Note: the PDK is modified. The flow below ran on IHP SG13G2 with a modified .lib file, in which the cells' delays, pin capacitances and power were randomly rescaled. The results are therefore not those of the original IHP SG13G2. The other PDK files (.lef, .gds, wire RC) are unchanged.

### src/rtl/mips_mem_pkg.sv
// Shared definitions for the MIPS memory-access stage and its lane helper.
// Opcodes, FSM states, access sizes and a small opcode decoder.
package mips_mem_pkg;

   localparam logic [0:5] OP_LB  = 6'h20;
   localparam logic [0:5] OP_LH  = 6'h21;
   localparam logic [0:5] OP_LW  = 6'h23;
   localparam logic [0:5] OP_LBU = 6'h24;
   localparam logic [0:5] OP_LHU = 6'h25;
   localparam logic [0:5] OP_SB  = 6'h28;
   localparam logic [0:5] OP_SH  = 6'h29;
   localparam logic [0:5] OP_SW  = 6'h2B;

   typedef enum logic [1:0] {
      ST_IDLE,
      ST_RD,
      ST_RD_DATA,
      ST_WR
   } mem_state_e;

   typedef enum logic [1:0] {
      SZ_BYTE,
      SZ_HALF,
      SZ_WORD
   } access_size_e;

   typedef struct packed {
      logic         is_mem;
      logic         is_load;
      logic         is_signed;
      access_size_e size;
   } mem_op_t;

   function automatic mem_op_t decode_op(input logic [0:5] opcode);
      mem_op_t op;
      op = '{is_mem: 1'b0, is_load: 1'b0, is_signed: 1'b0, size: SZ_WORD};
      case (opcode)
         OP_LB:   op = '{1'b1, 1'b1, 1'b1, SZ_BYTE};
         OP_LBU:  op = '{1'b1, 1'b1, 1'b0, SZ_BYTE};
         OP_LH:   op = '{1'b1, 1'b1, 1'b1, SZ_HALF};
         OP_LHU:  op = '{1'b1, 1'b1, 1'b0, SZ_HALF};
         OP_LW:   op = '{1'b1, 1'b1, 1'b0, SZ_WORD};
         OP_SB:   op = '{1'b1, 1'b0, 1'b0, SZ_BYTE};
         OP_SH:   op = '{1'b1, 1'b0, 1'b0, SZ_HALF};
         OP_SW:   op = '{1'b1, 1'b0, 1'b0, SZ_WORD};
         default: op = '{1'b0, 1'b0, 1'b0, SZ_WORD};
      endcase
      return op;
   endfunction

   // lane = addr[30:31]; lane[1] is the least significant address bit
   function automatic logic misaligned(input access_size_e size, input logic [0:1] lane);
      return ((size == SZ_HALF) && lane[1]) || ((size == SZ_WORD) && (lane != 2'b00));
   endfunction

endpackage

### src/rtl/mem_stage_if.sv
// Word-wide port between the memory stage and mem_controller.
interface mem_stage_if;
   logic [0:31] mem_address;
   logic        mem_wren;
   logic [0:31] mem_data_in;
   logic [0:31] mem_data_out;

   modport master (
      output mem_address,
      output mem_wren,
      output mem_data_in,
      input  mem_data_out
   );

   modport slave (
      input  mem_address,
      input  mem_wren,
      input  mem_data_in,
      output mem_data_out
   );
endinterface

### src/rtl/mem_lane_align.sv
// Big-endian byte/halfword lane extraction and store merge on a 32-bit word.
// Purely combinational so the cache block can share it.
module mem_lane_align
   import mips_mem_pkg::*;
(
   input  access_size_e size,
   input  logic         is_signed,
   input  logic [0:1]   lane,
   input  logic [0:31]  word,
   input  logic [0:31]  store_data,
   output logic [0:31]  load_val,
   output logic [0:31]  merge_word
);

   logic [4:0]  byte_base;
   logic [4:0]  half_base;
   logic [0:7]  byte_sel;
   logic [0:15] half_sel;

   // lane k lives at bits [8k:8k+7]; lane 0 is the most significant byte
   assign byte_base = {lane, 3'b000};
   assign half_base = {lane[0], 4'b0000};

   always_comb begin
      byte_sel   = word[byte_base +: 8];
      half_sel   = word[half_base +: 16];
      load_val   = word;
      merge_word = store_data;
      case (size)
         SZ_BYTE: begin
            load_val   = {{24{is_signed & byte_sel[0]}}, byte_sel};
            merge_word = word;
            merge_word[byte_base +: 8] = store_data[24:31];
         end
         SZ_HALF: begin
            load_val   = {{16{is_signed & half_sel[0]}}, half_sel};
            merge_word = word;
            merge_word[half_base +: 16] = store_data[16:31];
         end
         default: begin
            load_val   = word;
            merge_word = store_data;
         end
      endcase
   end

endmodule

### src/rtl/mem_stage.sv
// MIPS memory-access stage: loads, stores (sub-word via read-modify-write),
// registered writeback and upstream stall while a transaction is in flight.
//
// state      | meaning
// -----------+-----------------------------------------------------------
// ST_IDLE    | accepting; non-memory ops retire straight through
// ST_RD      | aligned read address presented to memory
// ST_RD_DATA | read data valid; loads retire, sub-word stores merge
// ST_WR      | single write strobe cycle; store retires on exit
module mem_stage
   import mips_mem_pkg::*;
#(
   parameter bit CHECK_ALIGN = 1'b1
)
(
   input  logic        clock,
   input  logic        reset_n,
   input  logic        in_valid,
   input  logic [0:31] in_insn,
   input  logic [0:31] in_alu_result,
   input  logic [0:31] in_rt_data,
   output logic        stall,
   mem_stage_if.master bus,
   output logic        wb_valid,
   output logic [0:31] wb_insn,
   output logic [0:31] wb_data,
   output logic        addr_error
);

   mem_state_e  state;
   logic [0:31] insn_q;
   logic [0:31] addr_q;
   logic [0:31] rt_q;
   logic [0:31] op_insn;
   mem_op_t     op;
   logic [0:31] load_val;
   logic [0:31] merge_word;

   // one decoder: the incoming word while idle, the held word otherwise
   assign op_insn = (state == ST_IDLE) ? in_insn : insn_q;
   assign op      = decode_op(op_insn[0:5]);
   assign stall   = (state != ST_IDLE);

   mem_lane_align u_lane_align (
      .size       (op.size),
      .is_signed  (op.is_signed),
      .lane       (addr_q[30:31]),
      .word       (bus.mem_data_out),
      .store_data (rt_q),
      .load_val   (load_val),
      .merge_word (merge_word)
   );

   always_ff @(posedge clock or negedge reset_n) begin
      if (!reset_n) begin
         state           <= ST_IDLE;
         insn_q          <= '0;
         addr_q          <= '0;
         rt_q            <= '0;
         bus.mem_address <= '0;
         bus.mem_wren    <= 1'b0;
         bus.mem_data_in <= '0;
         wb_valid        <= 1'b0;
         wb_insn         <= '0;
         wb_data         <= '0;
         addr_error      <= 1'b0;
      end else begin
         wb_valid     <= 1'b0;
         addr_error   <= 1'b0;
         bus.mem_wren <= 1'b0;
         case (state)
            ST_IDLE: begin
               if (in_valid) begin
                  insn_q <= in_insn;
                  addr_q <= in_alu_result;
                  rt_q   <= in_rt_data;
                  if (!op.is_mem) begin
                     wb_valid <= 1'b1;
                     wb_insn  <= in_insn;
                     wb_data  <= in_alu_result;
                  end else if (CHECK_ALIGN && misaligned(op.size, in_alu_result[30:31])) begin
                     addr_error <= 1'b1;
                  end else if (op.is_load || (op.size != SZ_WORD)) begin
                     state           <= ST_RD;
                     bus.mem_address <= {in_alu_result[0:29], 2'b00};
                  end else begin
                     state           <= ST_WR;
                     bus.mem_address <= {in_alu_result[0:29], 2'b00};
                     bus.mem_wren    <= 1'b1;
                     bus.mem_data_in <= in_rt_data;
                  end
               end
            end
            ST_RD: begin
               state <= ST_RD_DATA;
            end
            ST_RD_DATA: begin
               if (op.is_load) begin
                  state    <= ST_IDLE;
                  wb_valid <= 1'b1;
                  wb_insn  <= insn_q;
                  wb_data  <= load_val;
               end else begin
                  // mem_data_in doubles as the merged read-modify-write word
                  state           <= ST_WR;
                  bus.mem_wren    <= 1'b1;
                  bus.mem_data_in <= merge_word;
               end
            end
            ST_WR: begin
               state    <= ST_IDLE;
               wb_valid <= 1'b1;
               wb_insn  <= insn_q;
               wb_data  <= addr_q;
            end
            default: begin
               state <= ST_IDLE;
            end
         endcase
      end
   end

endmodule
### src/flat_wrapper.sv
// flat-port wrapper written by rule: the top's interface ports become plain ports
module mem_stage_flat import mips_mem_pkg::*;
#(
   parameter bit CHECK_ALIGN = 1'b1
)
  (clock, reset_n, in_valid, in_insn, in_alu_result, in_rt_data, stall, wb_valid, wb_insn, wb_data, addr_error, bus_mem_address, bus_mem_wren, bus_mem_data_in, bus_mem_data_out);
  mem_stage_if bus_i ();
  input  logic clock;
  input  logic reset_n;
  input  logic in_valid;
  input  logic [0:31] in_insn;
  input  logic [0:31] in_alu_result;
  input  logic [0:31] in_rt_data;
  output logic stall;
  output logic wb_valid;
  output logic [0:31] wb_insn;
  output logic [0:31] wb_data;
  output logic addr_error;
  output wire logic [$bits(bus_i.mem_address)-1:0] bus_mem_address;
  output wire logic [$bits(bus_i.mem_wren)-1:0] bus_mem_wren;
  output wire logic [$bits(bus_i.mem_data_in)-1:0] bus_mem_data_in;
  input wire logic [$bits(bus_i.mem_data_out)-1:0] bus_mem_data_out;
  assign bus_mem_address = bus_i.mem_address;
  assign bus_mem_wren = bus_i.mem_wren;
  assign bus_mem_data_in = bus_i.mem_data_in;
  assign bus_i.mem_data_out = bus_mem_data_out;
  mem_stage #(.CHECK_ALIGN(CHECK_ALIGN)) u_core (.clock(clock), .reset_n(reset_n), .in_valid(in_valid), .in_insn(in_insn), .in_alu_result(in_alu_result), .in_rt_data(in_rt_data), .stall(stall), .bus(bus_i), .wb_valid(wb_valid), .wb_insn(wb_insn), .wb_data(wb_data), .addr_error(addr_error));
endmodule
### config.mk
export PLATFORM = ihp-sg13g2
export DESIGN_NAME = mem_stage_flat
export DESIGN_NICKNAME = d
export VERILOG_FILES = /design/src/rtl/mips_mem_pkg.sv /design/src/rtl/mem_stage_if.sv /design/src/rtl/mem_lane_align.sv /design/src/rtl/mem_stage.sv /design/src/flat_wrapper.sv
export SDC_FILE = /design/constraint.sdc
export NUM_CORES = 1
export LEC_CHECK = 0
export BUFFER_PORTS_ARGS = -buffer_cell sg13g2_buf_2
export CORE_MARGIN = 20
export CORE_UTILIZATION = 30
export CTS_CLUSTER_SIZE = 4
export DETAILED_ROUTE_END_ITERATION = 8
export LIB_FILES = /design/modified/sg13g2_stdcell_typ_1p20V_25C.lib
export MAX_ROUTING_LAYER = Metal4
export PLACE_DENSITY = 0.56
export SYNTH_ARGS = -nofsm -noshare
export SYNTH_HDL_FRONTEND = slang
export SYNTH_HIERARCHICAL = 1
export SYNTH_SLANG_ARGS = --single-unit
### constraint.sdc
create_clock -name clock -period 1.9 [get_ports clock]
set_input_delay 0.19 -clock clock [delete_from_list [all_inputs] [get_ports clock]]
set_output_delay 0.19 -clock clock [all_outputs]
set_load 0.05 [all_outputs]
### ihp-sg13g2_excerpts/config.mk
# Some lines of ihp-sg13g2/config.mk
# A value set with ?= is a default, which the design's own settings replace.
export DONT_USE_CELLS += \
sg13g2_lgcp_1 \
sg13g2_sighold \
sg13g2_slgcp_1 \
sg13g2_dfrbp_2
export MIN_ROUTING_LAYER    ?= Metal2
export MAX_ROUTING_LAYER    ?= Metal5
### ihp-sg13g2_excerpts/tech.lef
# Some lines of ihp-sg13g2/lef/sg13g2_tech.lef
LAYER Metal2
  TYPE ROUTING ;
  DIRECTION VERTICAL ;
  PITCH 0.48 ;
  WIDTH 0.20 ;
END Metal2
LAYER Metal3
  TYPE ROUTING ;
  DIRECTION HORIZONTAL ;
  PITCH 0.42 ;
  WIDTH 0.20 ;
END Metal3
LAYER Metal4
  TYPE ROUTING ;
  DIRECTION VERTICAL ;
  PITCH 0.48 ;
  WIDTH 0.20 ;
END Metal4
LAYER Metal5
  TYPE ROUTING ;
  DIRECTION HORIZONTAL ;
  PITCH 0.42 ;
  WIDTH 0.20 ;
END Metal5
# Some lines of ihp-sg13g2/lef/sg13g2_stdcell.lef
SITE CoreSite
  CLASS CORE ;
  SIZE 0.48 BY 3.78 ;
END CoreSite
### ihp-sg13g2_excerpts/setRC.tcl
# Some lines of ihp-sg13g2/setRC.tcl
# kohm/um and pF/um, for estimates until the routed wires are extracted.
set_layer_rc -layer Metal2 -resistance 2.53519E-03 -capacitance 1.69121E-04
set_layer_rc -layer Metal3 -resistance 1.54329E-03 -capacitance 1.82832E-04
set_layer_rc -layer Metal4 -resistance 6.31424E-04 -capacitance 1.66454E-04
set_layer_rc -layer Metal5 -resistance 6.84051E-04 -capacitance 8.57431E-05
set_wire_rc -signal -resistance 2.07259E-03 -capacitance 1.73072E-04
set_wire_rc -clock -resistance 2.48603E-03 -capacitance 1.44812E-04
### ihp-sg13g2_excerpts/modified/cells.lib
/* Modified .lib (not the original IHP SG13G2 values) */
/* An excerpt, not the whole library; the values are the modified ones that the flow read. Cells:
   for some kinds of gate, the type with the most instances after synthesis (run 1). It also covers
   part of the worst setup path after layout (run 1). Some of that path's arcs have their delay
   table, with only the index points near the path's slews and loads. Where several tables fit an
   arc's edges, the slowest sets its delay; tables that set no delay on this path are left out.
   Further tables are examples, with their first few index points only. Everything else is left out.
   */
/* /design/modified/sg13g2_stdcell_typ_1p20V_25C.lib (modified) */
library (sg13g2_stdcell_typ_1p20V_25C) {
  delay_model : table_lookup;
  capacitive_load_unit (1,pf);
  leakage_power_unit : "1pW";
  time_unit : "1ns";
  voltage_unit : "1V";
  input_threshold_pct_fall : 50;
  input_threshold_pct_rise : 50;
  nom_voltage : 1.2;
  output_threshold_pct_fall : 50;
  output_threshold_pct_rise : 50;
  slew_lower_threshold_pct_fall : 20;
  slew_lower_threshold_pct_rise : 20;
  slew_upper_threshold_pct_fall : 80;
  slew_upper_threshold_pct_rise : 80;
  power_lut_template (POWER_7x7ds1) {
    variable_1 : input_transition_time;
    variable_2 : total_output_net_capacitance;
  }
  lu_table_template (TIMING_DELAY_7x7ds1) {
    variable_1 : input_net_transition;
    variable_2 : total_output_net_capacitance;
  }
  power_lut_template (passive_POWER_7x1ds1) {
    variable_1 : input_transition_time;
  }
  cell (sg13g2_a21oi_1) {
    area : 9.072;
    cell_leakage_power : 194.611;
    pin (Y) {
      direction : "output";
      function : "!((A1*A2)+B1)";
      max_capacitance : 0.3;
      timing () {
        related_pin : "A2";
        timing_sense : negative_unate;
        timing_type : combinational;
        cell_fall (TIMING_DELAY_7x7ds1) {
          index_1 ("0.0186, 0.0966");
          index_2 ("0.001, 0.0234");
          values ( \
            "0.0432891, 0.136861", \
            "0.0717999, 0.173827" \
          );
        }
      }
      internal_power () {
        related_pin : "B1";
        rise_power (POWER_7x7ds1) {
          index_1 ("0.0186, 0.0966, 0.174");
          index_2 ("0.001, 0.0234");
          values ( \
            "0.00134492, 0.00161325", \
            "0.00130927, 0.00146401", \
            "0.00140162, 0.0014181" \
          );
        }
      }
    }
    pin (A1) {
      direction : "input";
      capacitance : 0.00295364;
      rise_capacitance : 0.0029262;
      fall_capacitance : 0.00298108;
    }
    pin (A2) {
      direction : "input";
      capacitance : 0.0029885;
      rise_capacitance : 0.0030339;
      fall_capacitance : 0.0029431;
    }
    pin (B1) {
      direction : "input";
      capacitance : 0.00282072;
      rise_capacitance : 0.00288982;
      fall_capacitance : 0.00275163;
    }
  }
  cell (sg13g2_and2_1) {
    area : 9.072;
    cell_leakage_power : 290.357;
    pin (X) {
      direction : "output";
      function : "(A*B)";
      max_capacitance : 0.3;
    }
    pin (A) {
      direction : "input";
      capacitance : 0.0020849;
      rise_capacitance : 0.00208638;
      fall_capacitance : 0.00208341;
    }
    pin (B) {
      direction : "input";
      capacitance : 0.00207962;
      rise_capacitance : 0.00212339;
      fall_capacitance : 0.00203585;
    }
  }
  cell (sg13g2_and3_1) {
    area : 12.7008;
    pin (X) {
      direction : "output";
      function : "(A*B*C)";
      max_capacitance : 0.3;
      timing () {
        related_pin : "B";
        timing_sense : positive_unate;
        timing_type : combinational;
        cell_fall (TIMING_DELAY_7x7ds1) {
          index_1 ("0.0186, 0.0966, 0.174");
          index_2 ("0.001, 0.0234, 0.039");
          values ( \
            "0.0794458, 0.149193, 0.19185", \
            "0.124023, 0.195037, 0.237732", \
            "0.153383, 0.226462, 0.269226" \
          );
        }
      }
    }
    pin (A) {
      direction : "input";
      capacitance : 0.00207929;
      rise_capacitance : 0.00207345;
      fall_capacitance : 0.00208512;
    }
    pin (B) {
      direction : "input";
      capacitance : 0.00206182;
      rise_capacitance : 0.00209635;
      fall_capacitance : 0.00202728;
    }
    pin (C) {
      direction : "input";
      capacitance : 0.00206843;
      rise_capacitance : 0.00211282;
      fall_capacitance : 0.00202405;
    }
  }
  cell (sg13g2_buf_1) {
    area : 7.2576;
    cell_leakage_power : 130.174;
    pin (X) {
      direction : "output";
      function : "A";
      max_capacitance : 0.3;
    }
    pin (A) {
      direction : "input";
      capacitance : 0.00187861;
      rise_capacitance : 0.00190297;
      fall_capacitance : 0.00185426;
    }
  }
  cell (sg13g2_buf_8) {
    area : 23.5872;
    pin (X) {
      direction : "output";
      function : "A";
      max_capacitance : 2.4;
      timing () {
        related_pin : "A";
        timing_sense : positive_unate;
        timing_type : combinational;
        cell_rise (TIMING_DELAY_7x7ds1) {
          index_1 ("0.0186, 0.0966, 0.174");
          index_2 ("0.001, 0.1872");
          values ( \
            "0.0692793, 0.159602", \
            "0.116161, 0.207942", \
            "0.146662, 0.240877" \
          );
        }
      }
    }
    pin (A) {
      direction : "input";
      capacitance : 0.0071096;
      rise_capacitance : 0.00722835;
      fall_capacitance : 0.00699086;
    }
  }
  cell (sg13g2_dfrbpq_1) {
    area : 48.9888;
    cell_leakage_power : 1077.19;
    pin (Q) {
      direction : "output";
      function : "IQ";
      max_capacitance : 0.3;
      timing () {
        related_pin : "CLK";
        timing_sense : non_unate;
        timing_type : rising_edge;
        cell_fall (TIMING_DELAY_7x7ds1) {
          index_1 ("0.0186, 0.0966, 0.174");
          index_2 ("0.001, 0.0234");
          values ( \
            "0.141942, 0.192389", \
            "0.176542, 0.227105", \
            "0.199803, 0.250338" \
          );
        }
      }
    }
    pin (CLK) {
      direction : "input";
      capacitance : 0.00240962;
      rise_capacitance : 0.00258333;
      fall_capacitance : 0.00220696;
      internal_power () {
        rise_power (passive_POWER_7x1ds1) {
          index_1 ("0.0186, 0.0966, 0.174");
          values ( \
            "0.0086165, 0.00831519, 0.00833578" \
          );
        }
      }
    }
    pin (D) {
      direction : "input";
      capacitance : 0.00123507;
      rise_capacitance : 0.00122629;
      fall_capacitance : 0.00124386;
    }
    pin (RESET_B) {
      direction : "input";
      capacitance : 0.00442539;
      rise_capacitance : 0.00443403;
      fall_capacitance : 0.00441819;
    }
    ff (IQ,IQN) {
      clear : "RESET_B'";
      clocked_on : "CLK";
      next_state : "D";
    }
  }
  cell (sg13g2_inv_1) {
    area : 5.4432;
    cell_leakage_power : 129.157;
    pin (Y) {
      direction : "output";
      function : "!(A)";
      max_capacitance : 0.3;
    }
    pin (A) {
      direction : "input";
      capacitance : 0.00312552;
      rise_capacitance : 0.00318193;
      fall_capacitance : 0.00306912;
    }
  }
  cell (sg13g2_inv_8) {
    area : 18.144;
    pin (Y) {
      direction : "output";
      function : "!(A)";
      max_capacitance : 2.4;
      timing () {
        related_pin : "A";
        timing_sense : negative_unate;
        timing_type : combinational;
        cell_fall (TIMING_DELAY_7x7ds1) {
          index_1 ("0.0186, 0.0966, 0.174");
          index_2 ("0.001, 0.1872");
          values ( \
            "0.0168933, 0.0766533", \
            "0.0329499, 0.124959", \
            "0.0410429, 0.160942" \
          );
        }
      }
    }
    pin (A) {
      direction : "input";
      capacitance : 0.0244713;
      rise_capacitance : 0.0249088;
      fall_capacitance : 0.0240337;
    }
  }
  cell (sg13g2_mux2_1) {
    area : 18.144;
    cell_leakage_power : 263.583;
    pin (X) {
      direction : "output";
      function : "(!S*A0)+(S*A1)";
      max_capacitance : 0.3;
      internal_power () {
        related_pin : "S";
        rise_power (POWER_7x7ds1) {
          index_1 ("0.0186, 0.0966, 0.174");
          index_2 ("0.001, 0.0234, 0.039");
          values ( \
            "0.00825986, 0.00860621, 0.00863123", \
            "0.00817674, 0.00850552, 0.00855867", \
            "0.00814835, 0.0084127, 0.00846876" \
          );
        }
      }
    }
    pin (A0) {
      direction : "input";
      capacitance : 0.00300299;
      rise_capacitance : 0.00304885;
      fall_capacitance : 0.00295713;
    }
    pin (A1) {
      direction : "input";
      capacitance : 0.00311538;
      rise_capacitance : 0.00316105;
      fall_capacitance : 0.00306971;
    }
    pin (S) {
      direction : "input";
      capacitance : 0.00545433;
      rise_capacitance : 0.00550432;
      fall_capacitance : 0.00540435;
    }
  }
  cell (sg13g2_mux2_2) {
    area : 19.9584;
    pin (X) {
      direction : "output";
      function : "(!S*A0)+(S*A1)";
      max_capacitance : 0.6;
      timing () {
        related_pin : "S";
        timing_sense : positive_unate;
        timing_type : combinational;
        when : "(!A0 * A1)";
        cell_fall (TIMING_DELAY_7x7ds1) {
          index_1 ("0.0186, 0.0966");
          index_2 ("0.001, 0.0468, 0.078");
          values ( \
            "0.111249, 0.178964, 0.21141", \
            "0.138271, 0.205981, 0.238692" \
          );
        }
      }
    }
    pin (A0) {
      direction : "input";
      capacitance : 0.00299385;
      rise_capacitance : 0.00303647;
      fall_capacitance : 0.00295121;
    }
    pin (A1) {
      direction : "input";
      capacitance : 0.00310529;
      rise_capacitance : 0.00314807;
      fall_capacitance : 0.00306251;
    }
    pin (S) {
      direction : "input";
      capacitance : 0.00544555;
      rise_capacitance : 0.00549569;
      fall_capacitance : 0.00539541;
    }
  }
  cell (sg13g2_nand2_1) {
    area : 7.2576;
    cell_leakage_power : 102.369;
    pin (Y) {
      direction : "output";
      function : "!(A*B)";
      max_capacitance : 0.3;
    }
    pin (A) {
      direction : "input";
      capacitance : 0.00294365;
      rise_capacitance : 0.00298619;
      fall_capacitance : 0.0029011;
    }
    pin (B) {
      direction : "input";
      capacitance : 0.00303768;
      rise_capacitance : 0.00315795;
      fall_capacitance : 0.0029174;
    }
  }
  cell (sg13g2_nand3_1) {
    area : 9.072;
    pin (Y) {
      direction : "output";
      function : "!(A*B*C)";
      max_capacitance : 0.3;
      timing () {
        related_pin : "B";
        timing_sense : negative_unate;
        timing_type : combinational;
        cell_fall (TIMING_DELAY_7x7ds1) {
          index_1 ("0.0186, 0.0966");
          index_2 ("0.001, 0.0234");
          values ( \
            "0.0623783, 0.220712", \
            "0.0927821, 0.260986" \
          );
        }
      }
    }
    pin (A) {
      direction : "input";
      capacitance : 0.00293737;
      rise_capacitance : 0.00297405;
      fall_capacitance : 0.00290068;
    }
    pin (B) {
      direction : "input";
      capacitance : 0.00306968;
      rise_capacitance : 0.00317721;
      fall_capacitance : 0.00296215;
    }
    pin (C) {
      direction : "input";
      capacitance : 0.00303875;
      rise_capacitance : 0.00316226;
      fall_capacitance : 0.00291525;
    }
  }
  cell (sg13g2_nor2_1) {
    area : 7.2576;
    cell_leakage_power : 143.458;
    pin (Y) {
      direction : "output";
      function : "!(A+B)";
      max_capacitance : 0.3;
    }
    pin (A) {
      direction : "input";
      capacitance : 0.00231092;
      rise_capacitance : 0.00228926;
      fall_capacitance : 0.00233258;
    }
    pin (B) {
      direction : "input";
      capacitance : 0.00221849;
      rise_capacitance : 0.00227451;
      fall_capacitance : 0.00216246;
    }
  }
  cell (sg13g2_nor2_2) {
    area : 10.8864;
    pin (Y) {
      direction : "output";
      function : "!(A+B)";
      max_capacitance : 0.3;
      timing () {
        related_pin : "A";
        timing_sense : negative_unate;
        timing_type : combinational;
        cell_fall (TIMING_DELAY_7x7ds1) {
          index_1 ("0.0186, 0.0966");
          index_2 ("0.001, 0.0234");
          values ( \
            "0.0189158, 0.0406535", \
            "0.0391119, 0.0735728" \
          );
        }
      }
    }
    pin (A) {
      direction : "input";
      capacitance : 0.00441052;
      rise_capacitance : 0.00437578;
      fall_capacitance : 0.00444527;
    }
    pin (B) {
      direction : "input";
      capacitance : 0.00425928;
      rise_capacitance : 0.00437085;
      fall_capacitance : 0.00414771;
    }
  }
  cell (sg13g2_o21ai_1) {
    area : 9.072;
    cell_leakage_power : 268.477;
    pin (Y) {
      direction : "output";
      function : "!((A1+A2)*B1)";
      max_capacitance : 0.3;
      timing () {
        related_pin : "A1";
        timing_sense : negative_unate;
        timing_type : combinational;
        cell_rise (TIMING_DELAY_7x7ds1) {
          index_1 ("0.0186, 0.0966");
          index_2 ("0.001, 0.0234, 0.039");
          values ( \
            "0.0942465, 0.315314, 0.466687", \
            "0.134441, 0.361005, 0.512778" \
          );
        }
      }
    }
    pin (A1) {
      direction : "input";
      capacitance : 0.00310183;
      rise_capacitance : 0.00318705;
      fall_capacitance : 0.00301661;
    }
    pin (A2) {
      direction : "input";
      capacitance : 0.00307335;
      rise_capacitance : 0.00324534;
      fall_capacitance : 0.00290137;
    }
    pin (B1) {
      direction : "input";
      capacitance : 0.00295286;
      rise_capacitance : 0.00303565;
      fall_capacitance : 0.00287007;
    }
  }
  cell (sg13g2_or2_1) {
    area : 9.072;
    cell_leakage_power : 142.47;
    pin (X) {
      direction : "output";
      function : "(A+B)";
      max_capacitance : 0.3;
    }
    pin (A) {
      direction : "input";
      capacitance : 0.00204906;
      rise_capacitance : 0.00204122;
      fall_capacitance : 0.0020569;
    }
    pin (B) {
      direction : "input";
      capacitance : 0.00190661;
      rise_capacitance : 0.00194964;
      fall_capacitance : 0.00186357;
    }
  }
  cell (sg13g2_or3_1) {
    area : 12.7008;
    pin (X) {
      direction : "output";
      function : "(A+B+C)";
      max_capacitance : 0.3;
      timing () {
        related_pin : "B";
        timing_sense : positive_unate;
        timing_type : combinational;
        cell_fall (TIMING_DELAY_7x7ds1) {
          index_1 ("0.0186, 0.0966");
          index_2 ("0.001, 0.0234, 0.039, 0.0648");
          values ( \
            "0.14348, 0.227465, 0.269845, 0.3362", \
            "0.175025, 0.25931, 0.302147, 0.368376" \
          );
        }
      }
    }
    pin (A) {
      direction : "input";
      capacitance : 0.00215321;
      rise_capacitance : 0.00216199;
      fall_capacitance : 0.00214444;
    }
    pin (B) {
      direction : "input";
      capacitance : 0.00209793;
      rise_capacitance : 0.00212844;
      fall_capacitance : 0.00206743;
    }
    pin (C) {
      direction : "input";
      capacitance : 0.00199456;
      rise_capacitance : 0.00207449;
      fall_capacitance : 0.00191463;
    }
  }
  cell (sg13g2_tielo) {
    area : 7.2576;
    cell_leakage_power : 59.5834;
    pin (L_LO) {
      direction : "output";
      function : "0";
    }
  }
}
The following results are with the modified .lib, not the original.
# Use of the excerpt's cells after synthesis (run 1)

Cells by type:

| cell type                     | count | area of all instances (µm²) |
|---|---|---|
| mux2_1                        | 278   | 5044.0 |
| dfrbpq_1                      | 227   | 11120.5 |
| a21oi_1                       | 100   | 907.2 |
| nand2_1                       | 93    | 675.0 |
| nor2_1                        | 74    | 537.1 |
| buf_1                         | 50    | 362.9 |
| and2_1                        | 41    | 372.0 |
| inv_1                         | 38    | 206.8 |
| o21ai_1                       | 36    | 326.6 |
| buf_8                         | 14    | 330.2 |
| nand3_1                       | 9     | 81.6 |
| nor2_2                        | 2     | 21.8 |
| or2_1                         | 2     | 18.1 |
| mux2_2                        | 1     | 20.0 |
| inv_8                         | 1     | 18.1 |
| and3_1                        | 1     | 12.7 |
| or3_1                         | 1     | 12.7 |
| tielo                         | 1     | 7.3 |
| types not in the excerpt (14) | 153   | 1948.8 |
| total                         | 1122  | 22023.3 |

# Worst setup path after layout (run 1), arc by arc

Extracted parasitics: loads include the wires, and delays are computed at the effective capacitance, not at the whole load.

Kind: register -> register
Launch clock arrival: 0.4718 ns

Arc by arc:

| cell type | timing arc | transitions  | input wire delay (ns) | slew at the input (ns) | fanout | load (pF) | cell delay (ns) |
|---|---|---|---|---|---|---|---|
| dfrbpq_1  | CLK -> Q   | rise -> fall | 0.0000                | 0.0277                 | 2      | 0.0074    | 0.1604 |
| nor2_2    | A -> Y     | fall -> rise | 0.0000                | 0.0293                 | 2      | 0.0297    | 0.1028 |
| inv_8     | A -> Y     | rise -> fall | 0.0004                | 0.1092                 | 6      | 0.0326    | 0.0505 |
| mux2_2    | S -> X     | fall -> fall | 0.0005                | 0.0341                 | 2      | 0.0098    | 0.1295 |
| or3_1     | B -> X     | fall -> fall | 0.0001                | 0.0395                 | 2      | 0.0279    | 0.2476 |
| nor2b_2   | A -> Y     | fall -> rise | 0.0012                | 0.1186                 | 3      | 0.0135    | 0.0777 |
| nor2_2    | A -> Y     | rise -> fall | 0.0002                | 0.0680                 | 2      | 0.0063    | 0.0388 |
| and3_1    | B -> X     | fall -> fall | 0.0000                | 0.0239                 | 2      | 0.0072    | 0.1017 |
| o21ai_1   | A1 -> Y    | fall -> rise | 0.0001                | 0.0409                 | 2      | 0.0073    | 0.1681 |
| buf_1     | A -> X     | rise -> rise | 0.0000                | 0.1490                 | 1      | 0.0081    | 0.1467 |
| buf_8     | A -> X     | rise -> rise | 0.0000                | 0.0566                 | 4      | 0.0217    | 0.1021 |
| nand3_1   | B -> Y     | rise -> fall | 0.0003                | 0.0318                 | 1      | 0.0178    | 0.1870 |
| a21oi_1   | A1 -> Y    | fall -> rise | 0.0006                | 0.1942                 | 1      | 0.0043    | 0.1109 |
| a21oi_1   | A2 -> Y    | rise -> fall | 0.0000                | 0.0708                 | 1      | 0.0059    | 0.0842 |
| mux2_1    | A1 -> X    | fall -> fall | 0.0000                | 0.0753                 | 1      | 0.0015    | 0.1047 |

Data arrival time: 2.2880 ns
Required time: 2.2750 ns
Slack: -0.0130 ns

The following results are with the modified .lib, not the original.
==> out/qor.csv, run 1 <==
metric;value;unit
std cell rows;70;
crit path max-delay cell type;or3_1;
layout cell share with drive strength beyond 1;26.3;%
GP Congestion;0.692;
grt total ovfl;0;
hold crit path type;input port to register;
Tmin final;1910;ps
fin. max-slew vios;0;
reg2reg end;u_core/wb_data[22]$_DFFE_PN0P_;
Data arrival, critical path;2290;ps
Area after DPL;24800;um2
crit end category;register;
final worst setup slack;-13.0;ps
CTS H-tree depth;4;
Starting DRT DRC Count;421;
Seq/Total Area, Yosys;50.5;%
worst-path fanout max;6;
Sequential Power Share;38.0;%
routed wire length per instance;35.3;um
final core utilization;42.4;%
area grow syn2layout;37.9;%
Tapcells;0;
Die Wd;311;um
Final Cycle Share;101;%
Buffers on Ports;260;
Initial Util;30.7;%
RSZ-0062 raised after global routing;true;
vias per inst;6.03;
routed wire length;59.4;mm
clock root buffer master;buf_8;
Psw;8.23;mW
CTS tree;done;
worst slack, placed;-169;ps
worst path required time;2270;ps
largest net degree at the start of global routing;17;
Synth Instances;1122;
syn_area_per_cell;19.6;um2
cell chain of the critical path;nor2_2 > inv_8 > mux2_2 > or3_1 > nor2b_2 > nor2_2 > and3_1 > o21ai_1 > buf_1 > buf_8 > nand3_1 > a21oi_1 > a21oi_1 > mux2_1;
CP max stage delay;250;ps
Metal3 routed WL;29.6;mm
internal power;14.2;mW
Pre-Repair DR Iteration Count;5;
worst-margin pin slew;436;ps
setup_tns;-28.9;ps
Max Cap Viol;0;
# DRC;0;
R2R depth;14;
peak supply drop;0.00860;V
vias in the first global route;11200;
FF-to-FF setup slack;-10;ps
Skew-Pair Late Insertion Delay;480;ps
relative slew slack;82.6;%
Gate power share;38.0;%
TritonCTS Buffers;74;
Post-Route Skew;16.1;ps
final hold violation count;0;
Detail Route Antenna Nets;0;
power per cell area;739;nW/um2
DR WL Metal4;1.27;mm
critical path class;register to register;
first-pass GRT wire length;86.4;mm
Startpoint Class;register;
min-delay src;in_insn[2];
post-synthesis cell type count;32;
Top FF cell, synth;dfrbpq_1;
register bit total from synthesis;227;
failing checks;fanout limit, setup timing;
wl on Metal2;28.5;mm
via count;10100;
Die ar.;96700;um2
max-fanout violation count;1;
total clock sinks;227;
Core ar.;71600;um2
switch share;36.7;%
Final #Nets;1807;
die height;311;um
Tot GR Track Use;10.9;%
start of the worst register-to-register path;u_core/state[0]$_DFFE_PN0P_;
initial antenna violation count;0;
Clock Power Share;24.0;%
Min-Delay Endpoint;u_core/insn_q[2]$_DFFE_PN0P_;
Post-Syn Area;22000;um2
clk buf depth;3;
hpwl dp;46.3;mm
# IOs;263;
leakage power;3150;nW
clock-pin slew on the worst setup and hold paths;30;ps
Hold Path Depth;3;
FMAX;523;MHz
Final Instance Area;30400;um2
Diodes inserted;0;
setup violators final;3;
Ys Warns;5;
status;finished with violations;
==> layout make-up <==
type | instances | area (um2)
timing repair buffer | 568 | 5830
multi-input combinational | 763 | 9520
fill | 4197 | 41300
inverter | 40 | 232
sequential | 227 | 11100
tie | 2 | 14.5
clock buffer | 82 | 3660
==> worst max path at each step <==
stage | slack (ps) | cells past startpoint | to | from
final | -10 | 14 | u_core/wb_data[22]$_DFFE_PN0P_ | u_core/state[0]$_DFFE_PN0P_
after floorplan | -110 | 18 | u_core/wb_data[16]$_DFFE_PN0P_ | u_core/state[0]$_DFFE_PN0P_
after detailed placement | -170 | 11 | u_core/bus.mem_address[18]$_DFFE_PN0P_ | in_insn[3]
after global routing | -160 | 13 | u_core/wb_data[3]$_DFFE_PN0P_ | u_core/state[0]$_DFFE_PN0P_
after global placement | -140 | 13 | u_core/wb_data[3]$_DFFE_PN0P_ | in_insn[2]
after CTS | -40 | 13 | u_core/wb_data[3]$_DFFE_PN0P_ | u_core/state[0]$_DFFE_PN0P_
==> worst max-delay path, delay by kind of cell, from the launching register on <==
kind / cells / cell delay (ps)
DFF: 1 / 160
muxes: 2 / 230
and+or+nand+nor: 6 / 760
buffers and inverters: 3 / 300
AOI/OAI and AO/OA: 3 / 360
==> cell usage after synthesis, types with 2 or more instances <==
cell type / number / share of area, %
a221oi_1: 33 / 2.2
nor3_1: 3 / 0.12
dfrbpq_1: 227 / 50
a21oi_2: 3 / 0.20
a21oi_1: 100 / 4.1
buf_8: 14 / 1.5
nor2_1: 74 / 2.4
mux2_1: 278 / 23
nand2b_1: 18 / 0.74
nor2_2: 2 / 0.099
buf_1: 50 / 1.6
inv_1: 38 / 0.94
a21o_1: 2 / 0.12
a22oi_1: 44 / 2.2
nand2_1: 93 / 3.1
nand3_1: 9 / 0.37
and2_1: 41 / 1.7
buf_4: 10 / 0.66
nor4_1: 2 / 0.099
o21ai_1: 36 / 1.5
buf_16: 6 / 1.2
buf_2: 11 / 0.45
or2_1: 2 / 0.082
nor2b_1: 18 / 0.74
==> power by group through the flow <==
| stage | clock network, mW | logic [mW] | registers [mW] |
|---|---|---|---|
| 2_1_floorplan | 0 | 4.40 | 10.2 |
| 3_3_place_gp | 0 | 8.29 | 8.56 |
| 3_5_place_dp | 0 | 8.34 | 8.56 |
| 4_1_cts | 5.47 | 8.48 | 8.54 |
| 5_1_grt | 5.71 | 9.23 | 8.74 |
| 6_report | 5.40 | 8.52 | 8.52 |
==> per-layer routing <==
layer	GRT usage [%]	vias up	part of all wire, %
Metal2	17.6	4737	48
Metal5	-	-	0
Metal3	14.2	165	50
Metal4	0.131	0	2.1
Metal1	-	5244	-
==> state kept, by name (all words and copies together), names as in the netlist <==
name and cells:
u_core/insn_q 32, u_core/wb_valid 1, u_core/addr_q 32, u_core/bus.mem_data_in 32
u_core/wb_data 32, u_core/rt_q 32, u_core/bus.mem_address 30, u_core/wb_insn 32
u_core/bus.mem_wren 1, u_core/state 2, u_core/addr_error 1
==> cells by family (layout without fill, tap and decap cells) <==
logic type,after synthesis,after routing,share of synthesized area [%]
compound gates,218,218,10.3
other cells,1,2,0.0330
mux,279,279,23.0
flops,227,227,50.5
buf+inv,131,690,6.55
simple gates,266,266,9.67
==> repair_timing <==
action                                  4_1_cts  5_1_grt
hold buffers                                 94        1
gates cloned                                  0        0
resized for setup                            15       51
endpoints found under the setup margin       70      114
pin swaps                                    12       22
setup buffers                                 5        7
endpoints found under the hold margin       213        1
==> metrics by stage <==
stage               total power [mW]  instances  hold WS, ps
global route                    23.7       1682         5.89
finish                          22.4       1682         74.7
floorplan                       14.6       1123          252
global placement                16.8       1495          259
CTS                             22.5       1675         34.5
detailed placement              16.9       1495          259
==> cell usage in the layout (no fill, tap or decap), drive strengths merged <==
master / n
dfrbpq: 227
nand2: 94
o21ai: 36
a21oi: 103
nor2b: 19
nand3: 9
nor3: 3
or3: 1
dlygate4sd3: 95
a22oi: 44
a21o: 2
and2: 41
and3: 1
nor2: 76
inv: 40
buf: 555
tielo: 2
a221oi: 33
nor4: 2
nand2b: 18
or2: 2
mux2: 279
Power figures use the tool's default switching activity.
==> inputs of run 2 (changes only) <==
--- a/config.mk
+++ b/config.mk
@@ -5,7 +5,7 @@
 export SDC_FILE = /design/constraint.sdc
 export NUM_CORES = 1
 export LEC_CHECK = 0
-export BUFFER_PORTS_ARGS = -buffer_cell sg13g2_buf_2
+export BUFFER_PORTS_ARGS = -buffer_cell sg13g2_buf_4
 export CORE_MARGIN = 20
 export CORE_UTILIZATION = 30
 export CTS_CLUSTER_SIZE = 4
The following results are with the modified .lib, not the original.
==> run 2 against run 1 <==
Effect of this change:
- the run still ends with fanout limit, setup timing unresolved
- count of clock-buffer cells in the layout unchanged
- core utilization up 2.1 points
- global-route usage about the same
- critical path type unchanged
- largest power group is now combinational logic
==> out/qor.csv, run 2 (synthesized netlist as in run 1, its figures left out) <==
metric;value;unit;change
status;finished with violations;;unchanged
failing checks;fanout limit, setup timing;;unchanged
# IOs;263;;unchanged
Tapcells;0;;unchanged
CTS H-tree depth;4;;unchanged
first-pass GRT wire length;87.3;mm;was 86.4 mm
routed wire length per instance;35.1;um;was 35.3 um
layout cell share with drive strength beyond 1;27.4;%;was 26.3%
Diodes inserted;0;;unchanged
clock-pin slew on the worst setup and hold paths;20;ps;was 30 ps
relative slew slack;83.8;%;was 82.6%
Clock Power Share;23.4;%;was 24.0%
Final Cycle Share;101;%;about the same
final core utilization;44.5;%;was 42.4%
fin. max-slew vios;0;;unchanged
worst path required time;2250;ps;was 2270 ps
switch share;36.2;%;was 36.7%
Gate power share;39.2;%;was 38.0%
final worst setup slack;-27.9;ps;was -13.0 ps
Startpoint Class;register;;unchanged
peak supply drop;0.00840;V;was 0.00860 V
Final #Nets;1819;;was 1,807
Final Instance Area;31900;um2;was 30,400 um2
Post-Route Skew;7.76;ps;was 16.1 ps
GRT Max-Usage Layer;Metal2;;unchanged
total power;22.9;mW;was 22.4 mW
via count;10300;;was 10,100
setup violators final;5;;was 3
Tot GR Track Use;11.0;%;was 10.9%
Core ar.;71600;um2;unchanged
final hold violation count;0;;unchanged
commonest non-fill, non-tap cell in the layout;mux2_1;;was buf_2
Skew-Pair Late Insertion Delay;470;ps;was 480 ps
FMAX;519;MHz;was 523 MHz
max-fanout violation count;1;;unchanged
clock root buffer master;buf_8;;unchanged
crit end category;register;;unchanged
critical path class;register to register;;unchanged
Area after DPL;26200;um2;was 24,800 um2
total clock sinks;227;;unchanged
area grow syn2layout;44.8;%;was 37.9%
sequential cell area;11100;um2;unchanged
GRT Metal3 Usage;14.3;%;was 14.2%
Die ar.;96700;um2;unchanged
std cell rows;70;;unchanged
power per cell area;718;nW/um2;was 739 nW/um2
Initial Util;30.7;%;unchanged
Data arrival, critical path;2280;ps;was 2290 ps
CTS tree;done;;unchanged
largest net degree at the start of global routing;17;;unchanged
TritonCTS Buffers;74;;unchanged
grt total ovfl;0;;unchanged
Die Wd;311;um;unchanged
RSZ-0062 raised after global routing;true;;unchanged
Psw;8.30;mW;was 8.23 mW
vias per inst;6.09;;was 6.03
Metal2 Track Usage GR;17.6;%;about the same
Pre-Repair DR Iteration Count;4;;was 5
Starting DRT DRC Count;428;;was 421
# DRC;0;;unchanged
routed wire length;59.4;mm;about the same
most frequent cells in the layout;276 x mux2_1, 272 x buf_4, 227 x dfrbpq_1;;was 314 x buf_2, 278 x mux2_1, 227 x dfrbpq_1
leakage power;3100;nW;was 3150 nW
vias in the first global route;11400;;was 11,200
multi-input logic area;9540;um2;was 9520 um2
initial antenna violation count;0;;unchanged
hold crit path type;input port to register;;unchanged
worst-margin pin slew;407;ps;was 436 ps
GP Congestion;0.689;;was 0.692
fill count;4076;;was 4,197
worst-path fanout max;5;;was 6
Buffers on Ports;260;;unchanged
Max Cap Viol;0;;unchanged
Tmin final;1930;ps;was 1910 ps
clk buf depth;3;;unchanged
hpwl dp;47.1;mm;was 46.3 mm
Sequential Power Share;37.4;%;was 38.0%
routing usage on Metal4;0.162;%;was 0.131%
internal power;14.6;mW;was 14.2 mW
Detail Route Antenna Nets;0;;unchanged
die height;311;um;unchanged
[run 2: cell count changes in the layout (fill, tap and decap cells not counted), moves of 2 or more]
cell,change
buf_1,-3
buf_4,+261
mux2_2,+2
nand2_1,-3
dlygate4sd3_1,-2
a21oi_1,+2
mux2_1,-2
a21oi_2,-2
nand2_2,+3
buf_8,-2
buf_2,-242
[run 2: area by class of cell]
type	count	share of cell area [%]
timing repair buffer	580	23.0
multi-input combinational	763	29.9
clock buffer	82	11.5
tie	2	0.0455
sequential	227	34.9
inverter	40	0.728
[run 2: power by group through the flow]
stage          Combinational (mW)  Clock, mW  Sequential (mW)
6_report                     8.98       5.37             8.56
5_1_grt                      9.71       5.65             8.76
4_1_cts                      8.91       5.43             8.58
3_5_place_dp                 8.75          0             8.60
3_3_place_gp                 8.67          0             8.60
2_1_floorplan                4.40          0             10.2
[run 2: stage by stage]
step | setup WS (ps) | hold WS (ps) | setup TNS, ps | cells
4_1_cts | -45.4 | 29.8 | -235 | 1690
3_3_place_gp | -421 | 262 | -16270 | 1503
5_1_grt | -185 | 40.7 | -3600 | 1694
6_report | -27.9 | 71.4 | -75.4 | 1694
2_1_floorplan | -111 | 252 | -2130 | 1123
3_5_place_dp | -428 | 264 | -18970 | 1503
[run 2: worst max-delay path, stage by stage, from the launching register on]
cell and delay, ps:
dfrbpq_1 160, nor2_2 110, inv_8 50, mux2_1 110, or3_2 250, nor2b_2 80, nor2_2 40, and3_1 110
o21ai_1 180, buf_2 190, buf_1 100, o21ai_1 110, a21oi_1 140, a21oi_2 90, mux2_1 110
[run 2: layer usage]
layer   wire length [um]  vias up
Metal4              1220        0
Metal2             28400     4872
Metal3             29800      172
Metal1                 -     5275
Metal5                 0        -
[run 2: final timing paths]
check                                              from                                endpoint  slack [ps]  cells past startpoint
setup / recovery            u_core/state[1]$_DFFE_PN0P_           u_core/wb_data[8]$_DFFE_PN0P_         -30                     14
hold / removal                               in_insn[2]            u_core/insn_q[2]$_DFFE_PN0P_          70                      3
setup reg to reg            u_core/state[1]$_DFFE_PN0P_           u_core/wb_data[8]$_DFFE_PN0P_         -30                     14
hold reg to reg            u_core/insn_q[8]$_DFFE_PN0P_           u_core/wb_insn[8]$_DFFE_PN0P_         270                      2
max in group asynchronous                       reset_n  u_core/bus.mem_address[24]$_DFFE_PN0P_        1130                      4
min in group asynchronous                       reset_n           u_core/addr_q[15]$_DFFE_PN0P_         150                      2
[run 2: what timing repair did]
item | in CTS | in global routing
setup endpoints to repair | 105 | 105
endpoints found under the hold margin | 209 | 0
hold buffers | 93 | 0
gates resized for setup | 25 | 53
setup buffers | 15 | 8
pin swaps | 14 | 19
==> inputs of run 3 (changes only) <==
--- a/config.mk
+++ b/config.mk
@@ -13,6 +13,7 @@
 export LIB_FILES = /design/modified/sg13g2_stdcell_typ_1p20V_25C.lib
 export MAX_ROUTING_LAYER = Metal4
 export PLACE_DENSITY = 0.56
+export SETUP_SLACK_MARGIN = 0.2
 export SYNTH_ARGS = -nofsm -noshare
 export SYNTH_HDL_FRONTEND = slang
 export SYNTH_HIERARCHICAL = 1
==> constraint.sdc (replaced) <==
create_clock -name clock -period 1.9 [get_ports clock]
set_input_delay 0.19 -clock clock [delete_from_list [all_inputs] [get_ports clock]]
set_output_delay 0.19 -clock clock [all_outputs]
set_load 0.01 [all_outputs]
The following results are with the modified .lib, not the original.
==> run 3 against run 2 <==
Effect of this change:
- the flow still finishes with violations (fanout limit, setup timing)
- clock skew increased by 4.5 ps
- count of clock-buffer cells in the layout is the same
- final area increased by 1.8%
- highest routed layer unchanged
- largest cell class unchanged
- hold slack worse by 10 ps
- sequential power about the same
- register-to-register slack worse by 90 ps
- via count increased by 0.70%
- clock power up 0.9%
- worst setup slack worse by 95 ps
- global-route usage about the same
- die area is the same
==> out/qor.csv, run 3 (synthesized netlist as in run 1, its figures left out) <==
metric;value;unit;change
status;finished with violations;;unchanged
failing checks;fanout limit, setup timing;;unchanged
routed wire length per instance;34.6;um;was 35.1 um
GP Congestion;0.682;;was 0.689
commonest non-fill, non-tap cell in the layout;mux2_1;;unchanged
Core ar.;71600;um2;unchanged
routed wire length;59.5;mm;was 59.4 mm
FF-to-FF setup slack;-120;ps;was -30 ps
Final Instance Area;32500;um2;was 31,900 um2
Tapcells;0;;unchanged
Data arrival, critical path;2390;ps;was 2280 ps
Sequential Power Share;40.1;%;was 37.4%
crit path launch;u_core/state[0]$_DFFE_PN0P_;;was u_core/state[1]$_DFFE_PN0P_
hpwl dp;46.5;mm;was 47.1 mm
leakage power;3080;nW;was 3100 nW
Psw;6.59;mW;was 8.30 mW
min-delay src;in_insn[2];;unchanged
relative slew slack;82.0;%;was 83.8%
total power;21.3;mW;was 22.9 mW
hold crit path type;input port to register;;unchanged
# IOs;263;;unchanged
layout cell share with drive strength beyond 1;26.5;%;was 27.4%
Starting DRT DRC Count;510;;was 428
clock root buffer master;buf_8;;unchanged
RSZ-0062 raised after global routing;true;;unchanged
CTS H-tree depth;4;;unchanged
Tmin final;2020;ps;was 1930 ps
Buffers on Ports;260;;unchanged
Post-Route Skew;12.2;ps;was 7.76 ps
Diodes inserted;0;;unchanged
Final #Nets;1847;;was 1,819
final hold violation count;0;;unchanged
setup violators final;29;;was 5
max-fanout violation count;1;;unchanged
Final Cycle Share;106;%;was 101%
internal power;14.7;mW;was 14.6 mW
initial antenna violation count;0;;unchanged
Gate power share;34.4;%;was 39.2%
Max Cap Viol;0;;unchanged
total clock sinks;227;;unchanged
Tot GR Track Use;10.9;%;was 11.0%
fill count;4049;;was 4,076
peak supply drop;0.0148;V;was 0.00840 V
FMAX;494;MHz;was 519 MHz
Pre-Repair DR Iteration Count;5;;was 4
Startpoint Class;register;;unchanged
placed cells;1496;;was 1,503
final worst setup slack;-123;ps;was -27.9 ps
worst slack, placed;-227;ps;was -428 ps
clk buf depth;3;;unchanged
Clock Power Share;25.5;%;was 23.4%
critical path class;register to register;;unchanged
switch share;30.9;%;was 36.2%
crit end category;register;;unchanged
multi-input logic area;9560;um2;was 9540 um2
first-pass GRT wire length;86.6;mm;was 87.3 mm
grt total ovfl;0;;unchanged
fin. max-slew vios;0;;unchanged
die height;311;um;unchanged
Initial Util;30.7;%;unchanged
TritonCTS Buffers;74;;unchanged
final core utilization;45.3;%;was 44.5%
power per cell area;656;nW/um2;was 718 nW/um2
via count;10400;;was 10,300
area grow syn2layout;47.4;%;was 44.8%
std cell rows;70;;unchanged
Die Wd;311;um;unchanged
sequential cell area;11100;um2;unchanged
vias in the first global route;11300;;was 11,400
vias per inst;6.03;;was 6.09
Area after DPL;26100;um2;was 26,200 um2
clock-pin slew on the worst setup and hold paths;30;ps;was 20 ps
worst path required time;2270;ps;was 2250 ps
# DRC;0;;unchanged
worst-path fanout max;7;;was 5
start of the worst register-to-register path;u_core/state[0]$_DFFE_PN0P_;;was u_core/state[1]$_DFFE_PN0P_
Skew-Pair Late Insertion Delay;480;ps;was 470 ps
most frequent cells in the layout;278 x mux2_1, 272 x buf_4, 227 x dfrbpq_1;;was 276 x mux2_1, 272 x buf_4, 227 x dfrbpq_1
final non-filler cell total;1722;;was 1,694
largest net degree at the start of global routing;17;;unchanged
worst-margin pin slew;452;ps;was 407 ps
CTS tree;done;;unchanged
Die ar.;96700;um2;unchanged
Detail Route Antenna Nets;0;;unchanged
## run 3: worst paths after layout
kind / to / cells past startpoint
max in group asynchronous: u_core/insn_q[26]$_DFFE_PN0P_ / 5
worst min-delay path: u_core/insn_q[2]$_DFFE_PN0P_ / 3
worst min register to register: u_core/wb_insn[8]$_DFFE_PN0P_ / 2
worst max-delay path: u_core/wb_data[27]$_DFFE_PN0P_ / 15
worst max register to register: u_core/wb_data[27]$_DFFE_PN0P_ / 15
min in group asynchronous: u_core/bus.mem_address[14]$_DFFE_PN0P_ / 2
## run 3: what timing repair did
item                                   CTS  global route
hold buffers                            94             0
setup endpoints to repair              128           149
pin swaps                               49            25
setup buffers                           17            33
endpoints found under the hold margin  218             0
resized for setup                       71            60
gates cloned                             0             0
## run 3: power groups by stage
stage	combinational [mW]	clock, mW	sequential (mW)
2_1_floorplan	4.40	0	8.47
3_3_place_gp	6.85	0	8.58
3_5_place_dp	6.91	0	8.59
4_1_cts	7.18	5.47	8.58
5_1_grt	8.07	5.71	8.76
6_report	7.33	5.42	8.55
## run 3: final cells by class
| type | count | share of cell area (%) |
|---|---|---|
| Sequential cell | 227 | 34.3 |
| Tie cell | 2 | 0.0447 |
| Clock buffer | 82 | 11.3 |
| Inverter | 40 | 0.726 |
| Multi-Input combinational cell | 763 | 29.5 |
| Timing Repair Buffer | 608 | 24.2 |
## run 3: routing by layer
metal   up-vias  wire (um)  global-route usage (%)
Metal5        -          0                       -
Metal4        0       1160                  0.0743
Metal3      175      29000                    14.0
Metal2     4872      29300                    17.9
Metal1     5344          -                       -
## run 3: worst max-delay path, stage by stage (launching register included)
cell	delay (ps)
dfrbpq_1	160
nor2_2	110
inv_8	50
mux2_2	130
or3_2	260
nor2b_2	100
buf_2	140
buf_8	90
nor2_2	30
nor2_2	90
buf_1	120
a22oi_1	100
o21ai_1	240
a21oi_1	120
a21oi_1	90
mux2_1	80
## run 3: through the flow
step,hold slack (ps),TNS [ps]
finish,60.9,-1690
CTS,23.4,-1930
global placement,258,-5580
detailed placement,262,-7330
floorplan,252,-1540
global route,18.3,-7440
